==> config.mk <==
export PLATFORM = asap7
export DESIGN_NAME = multisim_apb_manager_bridge
export DESIGN_NICKNAME = d
export VERILOG_FILES = /design/src/rtl/multisim_apb_pkg.sv /design/src/rtl/multisim_apb_fsm.sv /design/src/rtl/multisim_apb_manager_bridge.sv
export SDC_FILE = /design/constraint.sdc
export NUM_CORES = 1
export LEC_CHECK = 0
export BUFFER_PORTS_ARGS = -buffer_cell BUFx3_ASAP7_75t_R
export CORE_ASPECT_RATIO = 1.4
export CORE_UTILIZATION = 50
export CORNER = BC
export DETAILED_ROUTE_END_ITERATION = 12
export HOLD_SLACK_MARGIN = 2.0
export PLACE_DENSITY_LB_ADDON = 0.25
export SLEW_MARGIN = 10
export SYNTH_ARGS = -nofsm -noshare
export SYNTH_HDL_FRONTEND = slang
export SYNTH_HIERARCHICAL = 1
export SYNTH_MINIMUM_KEEP_SIZE = 0
export SYNTH_SLANG_ARGS = --single-unit
==> constraint.sdc <==
# times in ps, capacitances in fF
create_clock -name clk -period 205 [get_ports clk]
set_input_delay 10.25 -clock clk [delete_from_list [all_inputs] [get_ports clk]]
set_output_delay 10.25 -clock clk [all_outputs]
set_load 1 [all_outputs]
==> src/rtl/multisim_apb_pkg.sv <==
// Shared types and default widths for the multisim APB manager bridge.
// The state encoding is visible on the debug port, so it is fixed here.
package multisim_apb_pkg;

  localparam int REQ_WIDTH_DEFAULT  = 69;  // paddr 32 + pwrite 1 + pwdata 32 + pstrb 4
  localparam int RESP_WIDTH_DEFAULT = 33;  // prdata 32 + pslverr 1

  typedef enum logic [1:0] {
    IDLE   = 2'd0,
    SETUP  = 2'd1,
    ACCESS = 2'd2
  } multisim_apb_state_t;

endpackage

==> src/rtl/multisim_apb_fsm.sv <==
// IDLE/SETUP/ACCESS sequencer for one APB transfer at a time.
// Encoding 3 is unreachable; if it ever shows up, the machine recovers to IDLE.
module multisim_apb_fsm
  import multisim_apb_pkg::*;
(
  input  logic                clk,
  input  logic                rst,
  input  logic                start,
  input  logic                pready,
  input  logic                timeout,
  output multisim_apb_state_t state
);

  multisim_apb_state_t state_next;

  always_ff @(posedge clk) begin
    if (rst) begin
      state <= IDLE;
    end else begin
      state <= state_next;
    end
  end

  always_comb begin
    state_next = IDLE;
    case (state)
      IDLE:    state_next = start ? SETUP : IDLE;
      SETUP:   state_next = ACCESS;
      ACCESS:  state_next = (pready || timeout) ? IDLE : ACCESS;
      default: state_next = IDLE;
    endcase
  end

endmodule

==> src/rtl/multisim_apb_manager_bridge.sv <==
// Request stream -> APB manager transfer -> single-entry response buffer.
// Handshake: a beat moves on a rising edge where valid && ready are both high.
module multisim_apb_manager_bridge
  import multisim_apb_pkg::*;
#(
  parameter int REQ_WIDTH      = REQ_WIDTH_DEFAULT,
  parameter int RESP_WIDTH     = RESP_WIDTH_DEFAULT,
  parameter int TIMEOUT_CYCLES = 0
) (
  input  logic                  clk,
  input  logic                  rst,
  input  logic                  req_vld,
  output logic                  req_rdy,
  input  logic [REQ_WIDTH-1:0]  req_data,
  output logic                  resp_vld,
  input  logic                  resp_rdy,
  output logic [RESP_WIDTH-1:0] resp_data,
  output logic                  resp_timeout,
  output logic [REQ_WIDTH-1:0]  o_apb_req,
  output logic                  o_apb_psel,
  output logic                  o_apb_penable,
  input  logic                  i_apb_pready,
  input  logic [RESP_WIDTH-1:0] i_apb_resp,
  output logic [1:0]            state
);

  localparam int CNT_W   = (TIMEOUT_CYCLES > 0) ? $clog2(TIMEOUT_CYCLES + 1) : 1;
  localparam int TO_LAST = (TIMEOUT_CYCLES > 0) ? TIMEOUT_CYCLES - 1 : 0;

  multisim_apb_state_t cur_state;
  logic                accept;
  logic                access_done;
  logic                timeout_hit;
  logic [CNT_W-1:0]    to_cnt;

  multisim_apb_fsm u_fsm (
    .clk     (clk),
    .rst     (rst),
    .start   (accept),
    .pready  (i_apb_pready),
    .timeout (timeout_hit),
    .state   (cur_state)
  );

  // Ready depends only on registered state, so a drain reopens the input one cycle later.
  assign req_rdy       = (cur_state == IDLE) && !resp_vld;
  assign accept        = req_vld && req_rdy;
  assign o_apb_psel    = (cur_state != IDLE);
  assign o_apb_penable = (cur_state == ACCESS);
  assign state         = cur_state;

  assign access_done = (cur_state == ACCESS) && i_apb_pready;
  // Fires on the ACCESS cycle in which the wait count would reach TIMEOUT_CYCLES.
  assign timeout_hit = (TIMEOUT_CYCLES > 0) && (cur_state == ACCESS) && !i_apb_pready &&
                       (to_cnt == TO_LAST[CNT_W-1:0]);

  always_ff @(posedge clk) begin
    if (rst) begin
      o_apb_req    <= '0;
      resp_vld     <= 1'b0;
      resp_data    <= '0;
      resp_timeout <= 1'b0;
      to_cnt       <= '0;
    end else begin
      if (accept) begin
        o_apb_req <= req_data;
        to_cnt    <= '0;
      end else if ((cur_state == ACCESS) && !i_apb_pready) begin
        to_cnt <= to_cnt + CNT_W'(1);
      end

      if (access_done) begin
        resp_data    <= i_apb_resp;
        resp_timeout <= 1'b0;
        resp_vld     <= 1'b1;
      end else if (timeout_hit) begin
        resp_data    <= '0;
        resp_timeout <= 1'b1;
        resp_vld     <= 1'b1;
      end else if (resp_vld && resp_rdy) begin
        resp_vld <= 1'b0;
      end
    end
  end

endmodule

==> asap7_excerpts/config.mk <==
# Excerpt of asap7/config.mk
# The design's config.mk overrides what is set with ?=.
export DONT_USE_CELLS          = *x1p*_ASAP7* *xp*_ASAP7*
export DONT_USE_CELLS          += SDF* ICG*
export IO_PLACER_H             ?= M4
export IO_PLACER_V             ?= M5
export MIN_ROUTING_LAYER       ?= M2
export MIN_CLK_ROUTING_LAYER   ?= M4
export MAX_ROUTING_LAYER       ?= M7
==> asap7_excerpts/tech.lef <==
# Excerpt of asap7/lef/asap7_tech_1x_201209.lef
LAYER M1
  TYPE ROUTING ;
  DIRECTION VERTICAL ;
  PITCH 0.036 ;
  WIDTH 0.018 ;
END M1
LAYER M2
  TYPE ROUTING ;
  DIRECTION HORIZONTAL ;
  WIDTH 0.018 ;
  PITCH 0.045 0.036 ;
END M2
LAYER M3
  TYPE ROUTING ;
  DIRECTION VERTICAL ;
  PITCH 0.036 ;
  WIDTH 0.018 ;
END M3
LAYER M4
  TYPE ROUTING ;
  DIRECTION HORIZONTAL ;
  PITCH 0.048 ;
  WIDTH 0.024 ;
END M4
LAYER M5
  TYPE ROUTING ;
  DIRECTION VERTICAL ;
  PITCH 0.048 ;
  WIDTH 0.024 ;
END M5
LAYER M6
  TYPE ROUTING ;
  DIRECTION HORIZONTAL ;
  PITCH 0.064 ;
  WIDTH 0.032 ;
END M6
LAYER M7
  TYPE ROUTING ;
  DIRECTION VERTICAL ;
  PITCH 0.064 ;
  WIDTH 0.032 ;
  TYPE ROUTING ;
  DIRECTION VERTICAL ;
END M7
# Excerpt of asap7/lef/asap7sc7p5t_28_R_1x_220121a.lef
SITE asap7sc7p5t
  CLASS CORE ;
  SIZE 0.054 BY 0.270 ;
END asap7sc7p5t
==> asap7_excerpts/setRC.tcl <==
# Excerpt of asap7/setRC.tcl
# Resistance in kohm and capacitance in fF, per um of wire. Final timing uses extracted values instead.
set_layer_rc -layer M2 -resistance 4.62311E-02 -capacitance 1.84542E-01
set_layer_rc -layer M3 -resistance 3.63251E-02 -capacitance 1.53955E-01
set_layer_rc -layer M4 -resistance 2.03083E-02 -capacitance 1.89434E-01
set_layer_rc -layer M5 -resistance 1.93005E-02 -capacitance 1.71593E-01
set_layer_rc -layer M6 -resistance 1.18619E-02 -capacitance 1.76146E-01
set_layer_rc -layer M7 -resistance 1.25311E-02 -capacitance 1.47030E-01
set_wire_rc -signal -resistance 3.23151E-02 -capacitance 1.73323E-01
set_wire_rc -clock -resistance 5.13971E-02 -capacitance 1.44549E-01
==> asap7_excerpts/cells.lib <==
/* Parts of the Liberty data used for synthesis and timing (excerpt, values as in the source).
   Cells: for some kinds of gate, the type with the most instances after synthesis of the first run.
   It also covers part of the worst setup path after layout of the first run. Some of that path's
   arcs have their delay table, with only the index points near the path's slews and loads. All
   files have the units and conditions of the first. Everything else is left out. */
/* asap7/lib/NLDM/asap7sc7p5t_INVBUF_RVT_FF_nldm_220122.lib.gz */
library (asap7sc7p5t_INVBUF_RVT_FF_nldm_211120) {
  delay_model : table_lookup;
  capacitive_load_unit (1,ff);
  leakage_power_unit : "1pW";
  time_unit : "1ps";
  voltage_unit : "1V";
  nom_temperature : 0;
  nom_voltage : 0.77;
  operating_conditions (PVT_0P77V_0C) {
    process : 1;
    temperature : 0;
    voltage : 0.77;
  }
  lu_table_template (delay_template_7x7_x1) {
    variable_1 : input_net_transition;
    variable_2 : total_output_net_capacitance;
  }
  cell (BUFx3_ASAP7_75t_R) {
    area : 0.08748;
    pin (Y) {
      direction : output;
      function : "A";
      timing () {
        related_pin : "A";
        timing_sense : positive_unate;
        timing_type : combinational;
        cell_fall (delay_template_7x7_x1) {
          index_1 ("5, 10, 20");
          index_2 ("1.44, 2.88");
          values ( \
            "12.1753, 13.7857", \
            "13.7892, 15.4008", \
            "16.8735, 18.4813" \
          );
        }
      }
    }
    pin (A) {
      direction : input;
      capacitance : 0.693513;
    }
  }
  cell (INVx1_ASAP7_75t_R) {
    area : 0.04374;
    leakage_power () {
      value : 32.6162;
    }
    pin (Y) {
      direction : output;
      function : "!A";
      timing () {
        related_pin : "A";
        timing_sense : negative_unate;
        timing_type : combinational;
        cell_fall (delay_template_7x7_x1) {
          index_1 ("20, 40, 80");
          index_2 ("1.44, 2.88, 5.76");
          values ( \
            "10.1602, 14.3589, 21.2492", \
            "13.0167, 18.6943, 27.2499", \
            "16.525, 24.021, 35.6269" \
          );
        }
      }
    }
    pin (A) {
      direction : input;
      capacitance : 0.683716;
    }
  }
}
/* asap7/lib/NLDM/asap7sc7p5t_OA_RVT_FF_nldm_211120.lib.gz */
library (asap7sc7p5t_OA_RVT_FF_nldm_211120) {
  cell (OA211x2_ASAP7_75t_R) {
    area : 0.11664;
    leakage_power () {
      value : 109.87;
    }
    pin (Y) {
      direction : output;
      function : "(A1 * B * C) + (A2 * B * C)";
    }
    pin (A1) {
      direction : input;
      capacitance : 0.541166;
    }
    pin (A2) {
      direction : input;
      capacitance : 0.570419;
    }
    pin (B) {
      direction : input;
      capacitance : 0.437017;
    }
    pin (C) {
      direction : input;
      capacitance : 0.447261;
    }
  }
}
/* asap7/lib/NLDM/asap7sc7p5t_SIMPLE_RVT_FF_nldm_211120.lib.gz */
library (asap7sc7p5t_SIMPLE_RVT_FF_nldm_250407) {
  lu_table_template (delay_template_7x7) {
    variable_1 : input_net_transition;
    variable_2 : total_output_net_capacitance;
  }
  cell (AND2x2_ASAP7_75t_R) {
    area : 0.08748;
    pin (Y) {
      direction : output;
      function : "(A * B)";
      timing () {
        related_pin : "A";
        timing_sense : positive_unate;
        timing_type : combinational;
        cell_fall (delay_template_7x7) {
          index_1 ("20, 40, 80");
          index_2 ("1.44, 2.88");
          values ( \
            "19.8157, 22.0731", \
            "25.0816, 27.4386", \
            "32.54, 35.0937" \
          );
        }
      }
    }
    pin (A) {
      direction : input;
      capacitance : 0.565527;
    }
    pin (B) {
      direction : input;
      capacitance : 0.577011;
    }
  }
  cell (NOR2x1_ASAP7_75t_R) {
    area : 0.08748;
    cell_leakage_power : 45.8729;
    leakage_power () {
      value : 45.8729;
    }
    pin (Y) {
      direction : output;
      function : "(!A * !B)";
    }
    pin (A) {
      direction : input;
      capacitance : 1.08944;
    }
    pin (B) {
      direction : input;
      capacitance : 1.10419;
    }
  }
  cell (OR3x1_ASAP7_75t_R) {
    area : 0.08748;
    cell_leakage_power : 72.8067;
    leakage_power () {
      value : 72.8067;
    }
    pin (Y) {
      direction : output;
      function : "(A) + (B) + (C)";
    }
    pin (A) {
      direction : input;
      capacitance : 0.653695;
    }
    pin (B) {
      direction : input;
      capacitance : 0.613187;
    }
    pin (C) {
      direction : input;
      capacitance : 0.646268;
    }
  }
}
/* asap7/lib/NLDM/asap7sc7p5t_SEQ_RVT_FF_nldm_220123.lib */
library (asap7sc7p5t_SEQ_RVT_FF_nldm_220123) {
  lu_table_template (delay_template_7x7) {
    variable_1 : input_net_transition;
    variable_2 : total_output_net_capacitance;
  }
  cell (DFFHQNx1_ASAP7_75t_R) {
    area : 0.2916;
    leakage_power () {
      value : 150.698;
    }
    pin (QN) {
      direction : output;
      function : "IQN";
      timing () {
        related_pin : "CLK";
        timing_sense : non_unate;
        timing_type : rising_edge;
        cell_rise (delay_template_7x7) {
          index_1 ("20, 40, 80");
          index_2 ("2.88, 5.76");
          values ( \
            "46.6707, 55.7888", \
            "50.3807, 59.4977", \
            "55.2055, 64.3239" \
          );
        }
      }
    }
    pin (CLK) {
      direction : input;
      capacitance : 0.52201;
    }
    pin (D) {
      direction : input;
      capacitance : 0.62135;
    }
    ff (IQN,IQNN) {
      clocked_on : "CLK";
      next_state : "!D";
    }
  }
}
### Cells and area after synthesis of the first run, for the excerpt's cell types

Instances and area:

| cell type | count | area (um2) |
|---|---|---|
| INVx1 | 106 | 4.636 |
| DFFHQNx1 | 105 | 30.618 |
| OA211x2 | 69 | 8.048 |
| OR3x1 | 69 | 6.036 |
| NOR2x1 | 34 | 2.974 |
| BUFx3 | 8 | 0.700 |
| AND2x2 | 1 | 0.087 |
| other types (19) | 122 | 12.714 |
| all cells | 514 | 65.814 |

### Slew, load and delay along the final worst setup path of the first run

Extracted parasitics: loads include the wires, and delays are computed at the effective capacitance, not at the whole load.

| start of the path | value |
|---|---|
| path kind | register to output |
| launch clock arrival | 47.9 ps |

Arc by arc:

| cell type | timing arc | edge in and out | input wire delay (ps) | input transition (ps) | fanout | load (fF) | cell delay (ps) | output arrival (ps) |
|---|---|---|---|---|---|---|---|---|
| DFFHQNx1 | CLK -> QN | rise -> rise | 0.0 | 21.3 | 4 | 3.36 | 48.3 | 96.2 |
| INVx1 | A -> Y | rise -> fall | 0.2 | 29.2 | 2 | 2.46 | 14.8 | 111.3 |
| BUFx4f | A -> Y | fall -> fall | 0.2 | 19.1 | 36 | 25.19 | 25.1 | 136.6 |
| AND2x2 | A -> Y | fall -> fall | 11.8 | 52.7 | 1 | 0.78 | 26.3 | 174.7 |
| BUFx3 | A -> Y | fall -> fall | 0.1 | 7.2 | 1 | 1.27 | 12.7 | 187.4 |

| at the end point | value |
|---|---|
| arrival time | 187.6 ps |
| required time | 194.8 ps |
| slack | 7.2 ps |

==> flow_metrics.py, run 1 <==
metrics = {
    "outcome": {
        "outcome": "completed",
    },
    "pwr": {
        "power-per-cell-area_mw_per_mm2": 17940,
        "vdd_drop_max_v": 0.005880,
        "power_mw": 1.702,
        "p_leak_nw": 61.44,
    },
    "timing": {
        "period_needed_ps": 197.8,
        "worst_slack_ps": 7.173,
        "hold_viol": 0,
        "slew_violations": 0,
        "rsz0062_at_grt": "no",
        "max_freq_mhz": 5055,
        "finClkSkew_ps": 3.151,
        "setup_viol": 0,
        "post-route-period-util_pct": 96.50,
        "slew_headroom_pct": 62.67,
        "tightest_slew_ps": 119.5,
        "setup_tns_ps": 0,
    },
    "die": {
        "floorplan.initialDensity_pct": 51.47,
        "ios": 216,
        "die_h_um": 15.57,
        "fp.coreArea_um2": 127.9,
        "die_w_um": 11.70,
        "rows": 49,
        "die_area_um2": 182.2,
    },
    "global_route": {
        "grt_pass1_vias": 5962,
        "grt_pass1_wl_um": 2780,
        "grt_start_max_net_pins": 70,
        "grt_usage_pct": 11.57,
        "grt.overflow.total": 0,
    },
    "worst_setup_path": {
        "cp-start-kind": "flip-flop",
        "r2r_slack_ps": 13,
        "slowest_stage": "DFFHQNx1",
        "ff2ff_path_depth": 5,
        "critPathRequiredTime_ps": 195,
        "regToRegStartpoint": "u_fsm/state[1]",
        "critical_path_arrival_ps": 188,
        "critPathKind": "reg -> out",
        "crit_path_cell_trace": "INVx1, BUFx4f, AND2x2, BUFx3",
        "endpoint_kind": "output port",
        "cp_top_family": "buffers and inverters",
        "crit_fanout": 36,
        "path_buf_inv": 3,
        "r2r_end": "o_apb_req[12]",
        "critPathMaxStageDelay_ps": 48,
    },
    "cells_and_area": {
        "layout_common_cells": "216 x BUFx3, 140 x BUFx2, 106 x INVx1",
        "final_common_cell": "BUFx3",
        "utilization_pct": 74.21,
        "area_growth_pct": 44.20,
        "fillCellCount": 561,
        "final_layout_size_suffix_gt1_share_pct": 54.40,
        "fin_area_um2": 94.90,
        "nNetsFinal": 945,
        "antenna_cells": 0,
    },
    "routing": {
        "num_vias": 6191,
        "postRouteAntennaNets": 0,
        "drtPass1Iterations": 4,
        "wl_per_cell_um": 1.880,
        "route.detailed.drc": 0,
        "wl_um": 1763,
        "vias_per_cell": 6.600,
        "drt_iter0_markers": 144,
    },
    "clock_tree": {
        "cts_setup_buffers": 0,
        "cts_inserted_buffers": 9,
        "root_buffer": "BUFx4",
        "clkTransAtPathRegs_ps": 21,
        "clock_latency_ps": 48,
        "cts_buffer_depth": 2,
        "h-tree-depth": 3,
        "cts_tree": "built",
        "cts_sinks": 105,
    },
    "synthesis": {
        "syn_inst": 514,
        "ys_warn_count": 33,
        "yosysSeqAreaShare_pct": 46.52,
        "ys_seq_elements": 105,
        "syn_avg_cell_area_um2": 0.1280,
        "syn-cell-area_um2": 65.81,
        "synthArstFlopShare_pct": 0,
        "synthFlopType": "DFFHQNx1",
        "yosysUniqueCellTypes": 26,
    },
    "worst_hold_path": {
        "hold_end": "u_fsm/state[1]",
        "worstHoldPathCells": 3,
        "hp-start": "rst",
        "min-delay-path-class": "in -> reg",
    },
    "placed_design": {
        "hpwl_um": 1140,
        "preCtsSetupSlack_ps": 19.46,
        "gp_congestion": 0.5659,
        "postPlaceCellArea_um2": 83.44,
        "io_buffer_count": 214,
    },
    "job": {
        "cap_violations": 0,
    },
}
layout make-up:
cell class / count / area (µm²) / share of cell area, %
Clock buffer: 10 / 0.9914 / 1.045
Clock inverter: 3 / 0.2479 / 0.2612
Inverter: 108 / 4.782 / 5.039
Multi-Input combinational cell: 249 / 25.15 / 26.50
Sequential cell: 105 / 30.62 / 32.26
Tap cell: 98 / 2.858 / 3.011
Tie cell: 2 / 0.08748 / 0.09218
Timing Repair Buffer: 363 / 30.17 / 31.79
flip-flops by register name, indices dropped and copies added, names as in the netlist:
register and count:
resp_data 33, u_fsm/state 2, o_apb_req 69, resp_vld 1
cells in the mapped netlist (5+ instances only):
| master | n | area share (%) |
|---|---|---|
| INVx1 | 106 | 7.0 |
| DFFHQNx1 | 105 | 47 |
| OA211x2 | 69 | 12 |
| OR3x1 | 69 | 9.2 |
| NOR2x1 | 34 | 4.5 |
| AND5x1 | 33 | 5.8 |
| AO21x1 | 28 | 3.7 |
| BUFx2 | 24 | 2.7 |
| BUFx6f | 9 | 2.0 |
| BUFx3 | 8 | 1.1 |
| AO21x2 | 5 | 0.78 |
| BUFx5 | 5 | 0.89 |
routing by layer:
layer  wire [µm]  global-route usage, %  share of wire (%)  up-vias
M1             -                      -                  -     2374
M2           562                  23.75                 32     3176
M3           828                  22.61                 47      518
M4           253                  4.844                 14      123
M5           119                  5.590                6.7        0
M6             0                      0                  0        0
M7             0                      0                  0        -
worst max path at each step:
stage | slack [ps] | startpoint | to | cells past startpoint
2_1_floorplan | 25 | u_fsm/state[1] | u_fsm/state[0] | 7
3_3_place_gp | 22 | u_fsm/state[1] | o_apb_req[13] | 5
3_5_place_dp | 19 | u_fsm/state[1] | o_apb_req[25] | 5
4_1_cts | 2 | u_fsm/state[0] | o_apb_penable | 5
5_1_grt | 3 | u_fsm/state[0] | o_apb_penable | 5
6_report | 7 | u_fsm/state[1] | o_apb_penable | 4
metrics by stage:
stage	hold slack, ps	instances
global placement	29.41	786
detailed placement	29.90	786
floorplan	4.984	515
CTS	3.981	938
finish	4.910	938
global route	3.890	938
cell families (layout without fill, tap and decap cells):
group / count (synthesis) / after routing / share of synthesized area (%)
buffers and inverters: 159 / 484 / 15.20
and+or+nand+nor: 145 / 145 / 21.13
DFF: 105 / 105 / 46.52
AOI/OAI and AO/OA: 104 / 104 / 17.08
other: 1 / 2 / 0.06646
power breakdown:
| part | total [mW] | switching (mW) | internal (mW) | leakage (nW) |
|---|---|---|---|---|
| sequential | 0.865 | 0.0196 | 0.846 | 17.0 |
| combinational | 0.465 | 0.196 | 0.269 | 43.5 |
| clock | 0.371 | 0.250 | 0.122 | 0.908 |
| total | 1.70 | 0.465 | 1.24 | 61.4 |
worst min-delay path, delay by kind of cell:
| kind | cells | cell delay [ps] |
|---|---|---|
| AO/OA/AOI/OAI | 1 | 11 |
| buffers and inverters | 2 | 41 |
what timing repair did:
| item | CTS | global route |
|---|---|---|
| endpoints found under the setup margin | 0 | 1 |
| hold endpoints to repair | 104 | 0 |
| hold buffers | 139 | 0 |
| resized for setup | 0 | 4 |
Power figures use the tool's default switching activity.
==> inputs of run 2 (changes only) <==
==> constraint.sdc (replaced) <==
# times in ps, capacitances in fF
create_clock -name clk -period 183 [get_ports clk]
set_input_delay 9.15 -clock clk [delete_from_list [all_inputs] [get_ports clk]]
set_output_delay 9.15 -clock clk [all_outputs]
set_load 1 [all_outputs]
==> flow_metrics.py, run 2 (synthesis results as in run 1) <==
metrics = {
    "outcome": {
        "outcome": "completed",
    },
    "timing": {
        "rsz0062_at_grt": "no",
        "hold_ws_ps": 4.060,
        "tightest_slew_ps": 122.7,
        "post-route-period-util_pct": 99.90,
        "setup_tns_ps": 0,
        "hold_viol": 0,
        "slew_headroom_pct": 61.66,
        "max_freq_mhz": 5470,
        "finClkSkew_ps": 3.448,
        "setup_viol": 0,
        "slew_violations": 0,
        "period_needed_ps": 182.8,
    },
    "cells_and_area": {
        "layout_common_cells": "228 x BUFx3, 142 x BUFx2, 105 x DFFHQNx1",
        "final_layout_size_suffix_gt1_share_pct": 55.70,
        "fin_area_um2": 98.11,
        "top_register": "o_apb_req",
        "final_common_cell": "BUFx3",
        "largest_reg_flops": 69,
        "reg_top3": "o_apb_req x69, resp_data x33, u_fsm/state x2",
        "area_growth_pct": 49.07,
        "antenna_cells": 0,
        "nNetsFinal": 962,
    },
    "pwr": {
        "power_mw": 2.127,
        "power-per-cell-area_mw_per_mm2": 21680,
        "p_leak_nw": 64.38,
        "vdd_drop_max_v": 0.01056,
    },
    "routing": {
        "wl_um": 1767,
        "vias_per_cell": 6.424,
        "drt_iter0_markers": 165,
        "postRouteAntennaNets": 0,
        "num_vias": 6154,
        "route.detailed.drc": 0,
        "wl_per_cell_um": 1.844,
        "drtPass1Iterations": 4,
    },
    "global_route": {
        "grt_usage_pct": 11.58,
        "grt_start_max_net_pins": 70,
        "grt_pass1_vias": 5988,
        "grt.overflow.total": 0,
        "grt_pass1_wl_um": 2781,
    },
    "placed_design": {
        "hpwl_um": 1149,
        "gp_congestion": 0.5685,
        "io_buffer_count": 214,
        "postPlaceCellArea_um2": 84.05,
    },
    "worst_hold_path": {
        "worstHoldPathCells": 5,
        "hold_end": "resp_data[8]",
        "min-delay-path-class": "in -> reg",
        "hp-start": "i_apb_resp[8]",
    },
    "worst_setup_path": {
        "regToRegStartpoint": "u_fsm/state[0]",
        "r2r_end": "o_apb_req[13]",
        "crit_fanout": 48,
        "critPathKind": "reg -> reg",
        "critical_path_arrival_ps": 225,
        "endpoint_kind": "flip-flop",
        "critPathRequiredTime_ps": 225,
        "r2r_slack_ps": 0.2,
        "cp-start-kind": "flip-flop",
        "ff2ff_path_depth": 6,
    },
    "clock_tree": {
        "clkTransAtPathRegs_ps": 24,
        "cts_tree": "built",
        "clock_latency_ps": 50,
        "cts_sinks": 105,
        "root_buffer": "BUFx4",
        "cts_buffer_depth": 2,
        "cts_inserted_buffers": 9,
        "h-tree-depth": 3,
    },
    "die": {
        "die_w_um": 11.70,
        "rows": 49,
        "floorplan.initialDensity_pct": 51.47,
        "fp.coreArea_um2": 127.9,
        "die_area_um2": 182.2,
        "ios": 216,
        "die_h_um": 15.57,
    },
    "job": {
        "cap_violations": 0,
    },
}
-- run 2: how the worst max path moves through the flow --
stage | slack, ps | depth (start not counted) | endpoint | start
after global routing | 0.4 | 4 | o_apb_penable | u_fsm/state[1]
after global placement | 17 | 5 | o_apb_req[20] | u_fsm/state[0]
final | 0.2 | 6 | o_apb_req[13] | u_fsm/state[0]
after CTS | 1 | 5 | o_apb_penable | u_fsm/state[0]
after detailed placement | 15 | 5 | o_apb_req[26] | u_fsm/state[0]
after floorplan | 3 | 7 | u_fsm/state[0] | u_fsm/state[1]
-- run 2: layout make-up --
class	instances	area, µm²
Timing Repair Buffer	379	31.73
Sequential cell	105	30.62
Fill cell	589	29.77
Multi-Input combinational cell	250	25.24
Inverter	108	4.826
Tap cell	98	2.858
Clock buffer	12	1.910
Clock inverter	4	0.8456
Tie cell	2	0.08748
-- run 2: where the power goes --
group	switching (mW)	internal, mW	total [mW]
clock network	0.318	0.296	0.615
logic	0.224	0.319	0.543
registers	0.0219	0.947	0.969
-- run 2: layer usage --
| layer | routed length, µm | vias up | global-route usage (%) |
|---|---|---|---|
| M1 | - | 2412 | - |
| M4 | 253 | 122 | 5.331 |
| M2 | 553 | 3128 | 23.58 |
| M5 | 128 | 0 | 5.390 |
| M3 | 832 | 492 | 22.56 |
| M7 | 0 | - | 0 |
| M6 | 0 | 0 | 0 |
-- run 2: stage by stage --
step           util (%)  cells  setup slack, ps
6_report          76.72    958           0.1801
5_1_grt           76.72    958           0.3528
4_1_cts           76.14    951            1.386
3_5_place_dp      65.73    791            15.08
3_3_place_gp      65.73    791            16.71
2_1_floorplan         -    515            3.261
-- run 2: repair_timing --
item / in CTS / in global routing
gates cloned: 2 / 0
gates resized for setup: 1 / 4
hold buffers: 140 / 1
pin swaps: 1 / 0
setup endpoints to repair: 2 / 29
hold endpoints to repair: 104 / 1
setup buffers: 2 / 6
-- run 2: critical path: stages (launching register included) --
cell	delay (ps)
DFFHQNx1	49
INVx4	11
OR2x6	22
BUFx3	16
NOR2x2	9
BUFx10	21
OA211x2	28
==> inputs of run 3 (changes only) <==
--- a/config.mk
+++ b/config.mk
@@ -5,7 +5,7 @@
 export SDC_FILE = /design/constraint.sdc
 export NUM_CORES = 1
 export LEC_CHECK = 0
-export BUFFER_PORTS_ARGS = -buffer_cell BUFx3_ASAP7_75t_R
+export BUFFER_PORTS_ARGS = -buffer_cell BUFx4_ASAP7_75t_R
 export CORE_ASPECT_RATIO = 1.4
 export CORE_UTILIZATION = 50
 export CORNER = BC
==> flow_metrics.py, run 3 (synthesis results as in run 1) <==
metrics = {
    "routing": {
        "drtPass1Iterations": 4,
        "route.detailed.drc": 0,
        "wl_per_cell_um": 1.919,
        "drt_iter0_markers": 179,
        "vias_per_cell": 6.512,
        "wl_um": 1823,
        "num_vias": 6186,
        "postRouteAntennaNets": 0,
    },
    "worst_setup_path": {
        "r2r_end": "o_apb_req[38]",
        "crit_path_cell_trace": "INVx4, OR2x6, BUFx4f, NOR2x2, BUFx12f, OA211x2",
        "crit_fanout": 46,
        "endpoint_kind": "flip-flop",
        "r2r_slack_ps": 0.9,
        "regToRegStartpoint": "u_fsm/state[0]",
        "slowest_stage": "DFFHQNx1",
        "critPathRequiredTime_ps": 224,
        "critPathKind": "reg -> reg",
        "cp-start-kind": "flip-flop",
        "critical_path_arrival_ps": 223,
        "ff2ff_path_depth": 6,
        "path_buf_inv": 3,
        "critPathMaxStageDelay_ps": 49,
        "crit_cells": 6,
        "cp_top_family": "flip-flops",
    },
    "job": {
        "cap_violations": 0,
    },
    "timing": {
        "hold_ws_ps": 4.319,
        "slew_headroom_pct": 64.72,
        "period_needed_ps": 182.1,
        "setup_tns_ps": 0,
        "finClkSkew_ps": 2.516,
        "max_freq_mhz": 5492,
        "worst_slack_ps": 0.9013,
        "slew_violations": 0,
        "tightest_slew_ps": 112.9,
        "setup_viol": 0,
        "hold_viol": 0,
        "post-route-period-util_pct": 99.51,
        "rsz0062_at_grt": "no",
    },
    "clock_tree": {
        "cts_tree": "built",
        "cts_buffer_depth": 2,
        "clkTransAtPathRegs_ps": 22,
        "cts_inserted_buffers": 9,
        "cts_sinks": 105,
        "root_buffer": "BUFx4",
        "h-tree-depth": 3,
        "clock_latency_ps": 48,
    },
    "global_route": {
        "grt_usage_pct": 11.83,
        "grt_pass1_wl_um": 2826,
        "grt_start_max_net_pins": 47,
        "grt_pass1_vias": 5900,
        "grt.overflow.total": 0,
    },
    "die": {
        "die_h_um": 15.57,
        "die_area_um2": 182.2,
        "ios": 216,
        "rows": 49,
        "floorplan.initialDensity_pct": 51.47,
        "fp.coreArea_um2": 127.9,
        "die_w_um": 11.70,
    },
    "cells_and_area": {
        "nNetsFinal": 954,
        "layout_common_cells": "223 x BUFx4, 141 x BUFx2, 105 x DFFHQNx1",
        "reg_top3": "o_apb_req x69, resp_data x33, u_fsm/state x2",
        "largest_reg_flops": 69,
        "final_common_cell": "BUFx4",
        "antenna_cells": 0,
        "final_layout_size_suffix_gt1_share_pct": 55.28,
        "area_growth_pct": 53.06,
        "fin_cells": 950,
        "top_register": "o_apb_req",
        "fillCellCount": 534,
    },
    "outcome": {
        "outcome": "completed",
    },
    "placed_design": {
        "io_buffer_count": 214,
        "gp_congestion": 0.5643,
        "dp.cells": 792,
        "hpwl_um": 1206,
        "preCtsSetupSlack_ps": 11.35,
    },
    "worst_hold_path": {
        "min-delay-path-class": "in -> reg",
        "worstHoldPathCells": 5,
        "hold_end": "resp_vld",
        "hp-start": "resp_rdy",
    },
    "pwr": {
        "p_leak_nw": 65.64,
        "p_seq_share_pct": 45.6,
        "sw_frac_of_total_pct": 25.10,
        "power_mw": 2.128,
        "p_comb_share_pct": 26.9,
        "switching_power_mw": 0.5342,
        "power_frac_clock_pct": 27.5,
        "vdd_drop_max_v": 0.01114,
        "p_int_mw": 1.594,
        "power-per-cell-area_mw_per_mm2": 21130,
    },
}
==> run 3: cell count changes in the layout (fill, tap and decap cells not counted), moves of 2 or more <==
cell / before / now
BUFx12f: 0 / 3
BUFx3: 228 / 5
BUFx12: 0 / 2
INVx3: 2 / 0
BUFx6f: 7 / 9
BUFx4: 9 / 223
BUFx10: 2 / 0
==> run 3: power groups by stage <==
stage / clock (mW) / combinational [mW] / sequential [mW]
floorplan: 0 / 0.293 / 1.00
global placement: 0 / 0.482 / 1.00
detailed placement: 0 / 0.487 / 1.00
CTS: 0.589 / 0.563 / 0.970
global route: 0.610 / 0.592 / 0.972
finish: 0.586 / 0.572 / 0.970
==> run 3: layout make-up <==
| type | count | area, µm² | area share, % |
|---|---|---|---|
| tie | 2 | 0.08748 | 0.08684 |
| inverter | 108 | 4.841 | 4.805 |
| timing repair buffer | 371 | 34.63 | 34.38 |
| tap | 98 | 2.858 | 2.837 |
| multi-input combinational | 250 | 25.30 | 25.11 |
| clock inverter | 1 | 0.3208 | 0.3184 |
| sequential | 105 | 30.62 | 30.40 |
| clock buffer | 15 | 2.085 | 2.070 |
==> run 3: per-stage QoR <==
stage          utilization (%)  instance area, µm²
2_1_floorplan                -               65.86
3_3_place_gp             68.33               87.38
3_5_place_dp             68.33               87.38
4_1_cts                  78.52               100.4
5_1_grt                  78.77               100.7
6_report                 78.77               100.7
==> run 3: worst max path at each step <==
stage | to | start | slack [ps]
floorplan | u_fsm/state[0] | u_fsm/state[1] | 3
global placement | u_fsm/state[0] | u_fsm/state[0] | 14
detailed placement | o_apb_req[10] | u_fsm/state[0] | 11
CTS | o_apb_penable | u_fsm/state[0] | -0.02
global route | o_apb_psel | u_fsm/state[0] | 0.5
finish | o_apb_req[38] | u_fsm/state[0] | 0.9
==> run 3: what timing repair did <==
item	CTS	global route
pin swaps	1	1
resized for setup	9	7
endpoints found under the hold margin	104	0
setup buffers	2	1
hold buffers	138	0
gates cloned	2	0
endpoints found under the setup margin	2	61
==> run 3: layer usage <==
metal	up-vias	GRT usage, %	wire length (µm)
M2	3158	23.58	543
M5	0	4.588	105
M6	0	0	0
M1	2396	-	-
M3	519	24.08	894
M7	-	0	0
M4	113	5.574	280
==> run 3: tightest hold or removal path, cell delays in order <==
cell and delay (ps):
BUFx2 10, BUFx4 16, BUFx2 12, OR2x2 13, AOI21x1 6
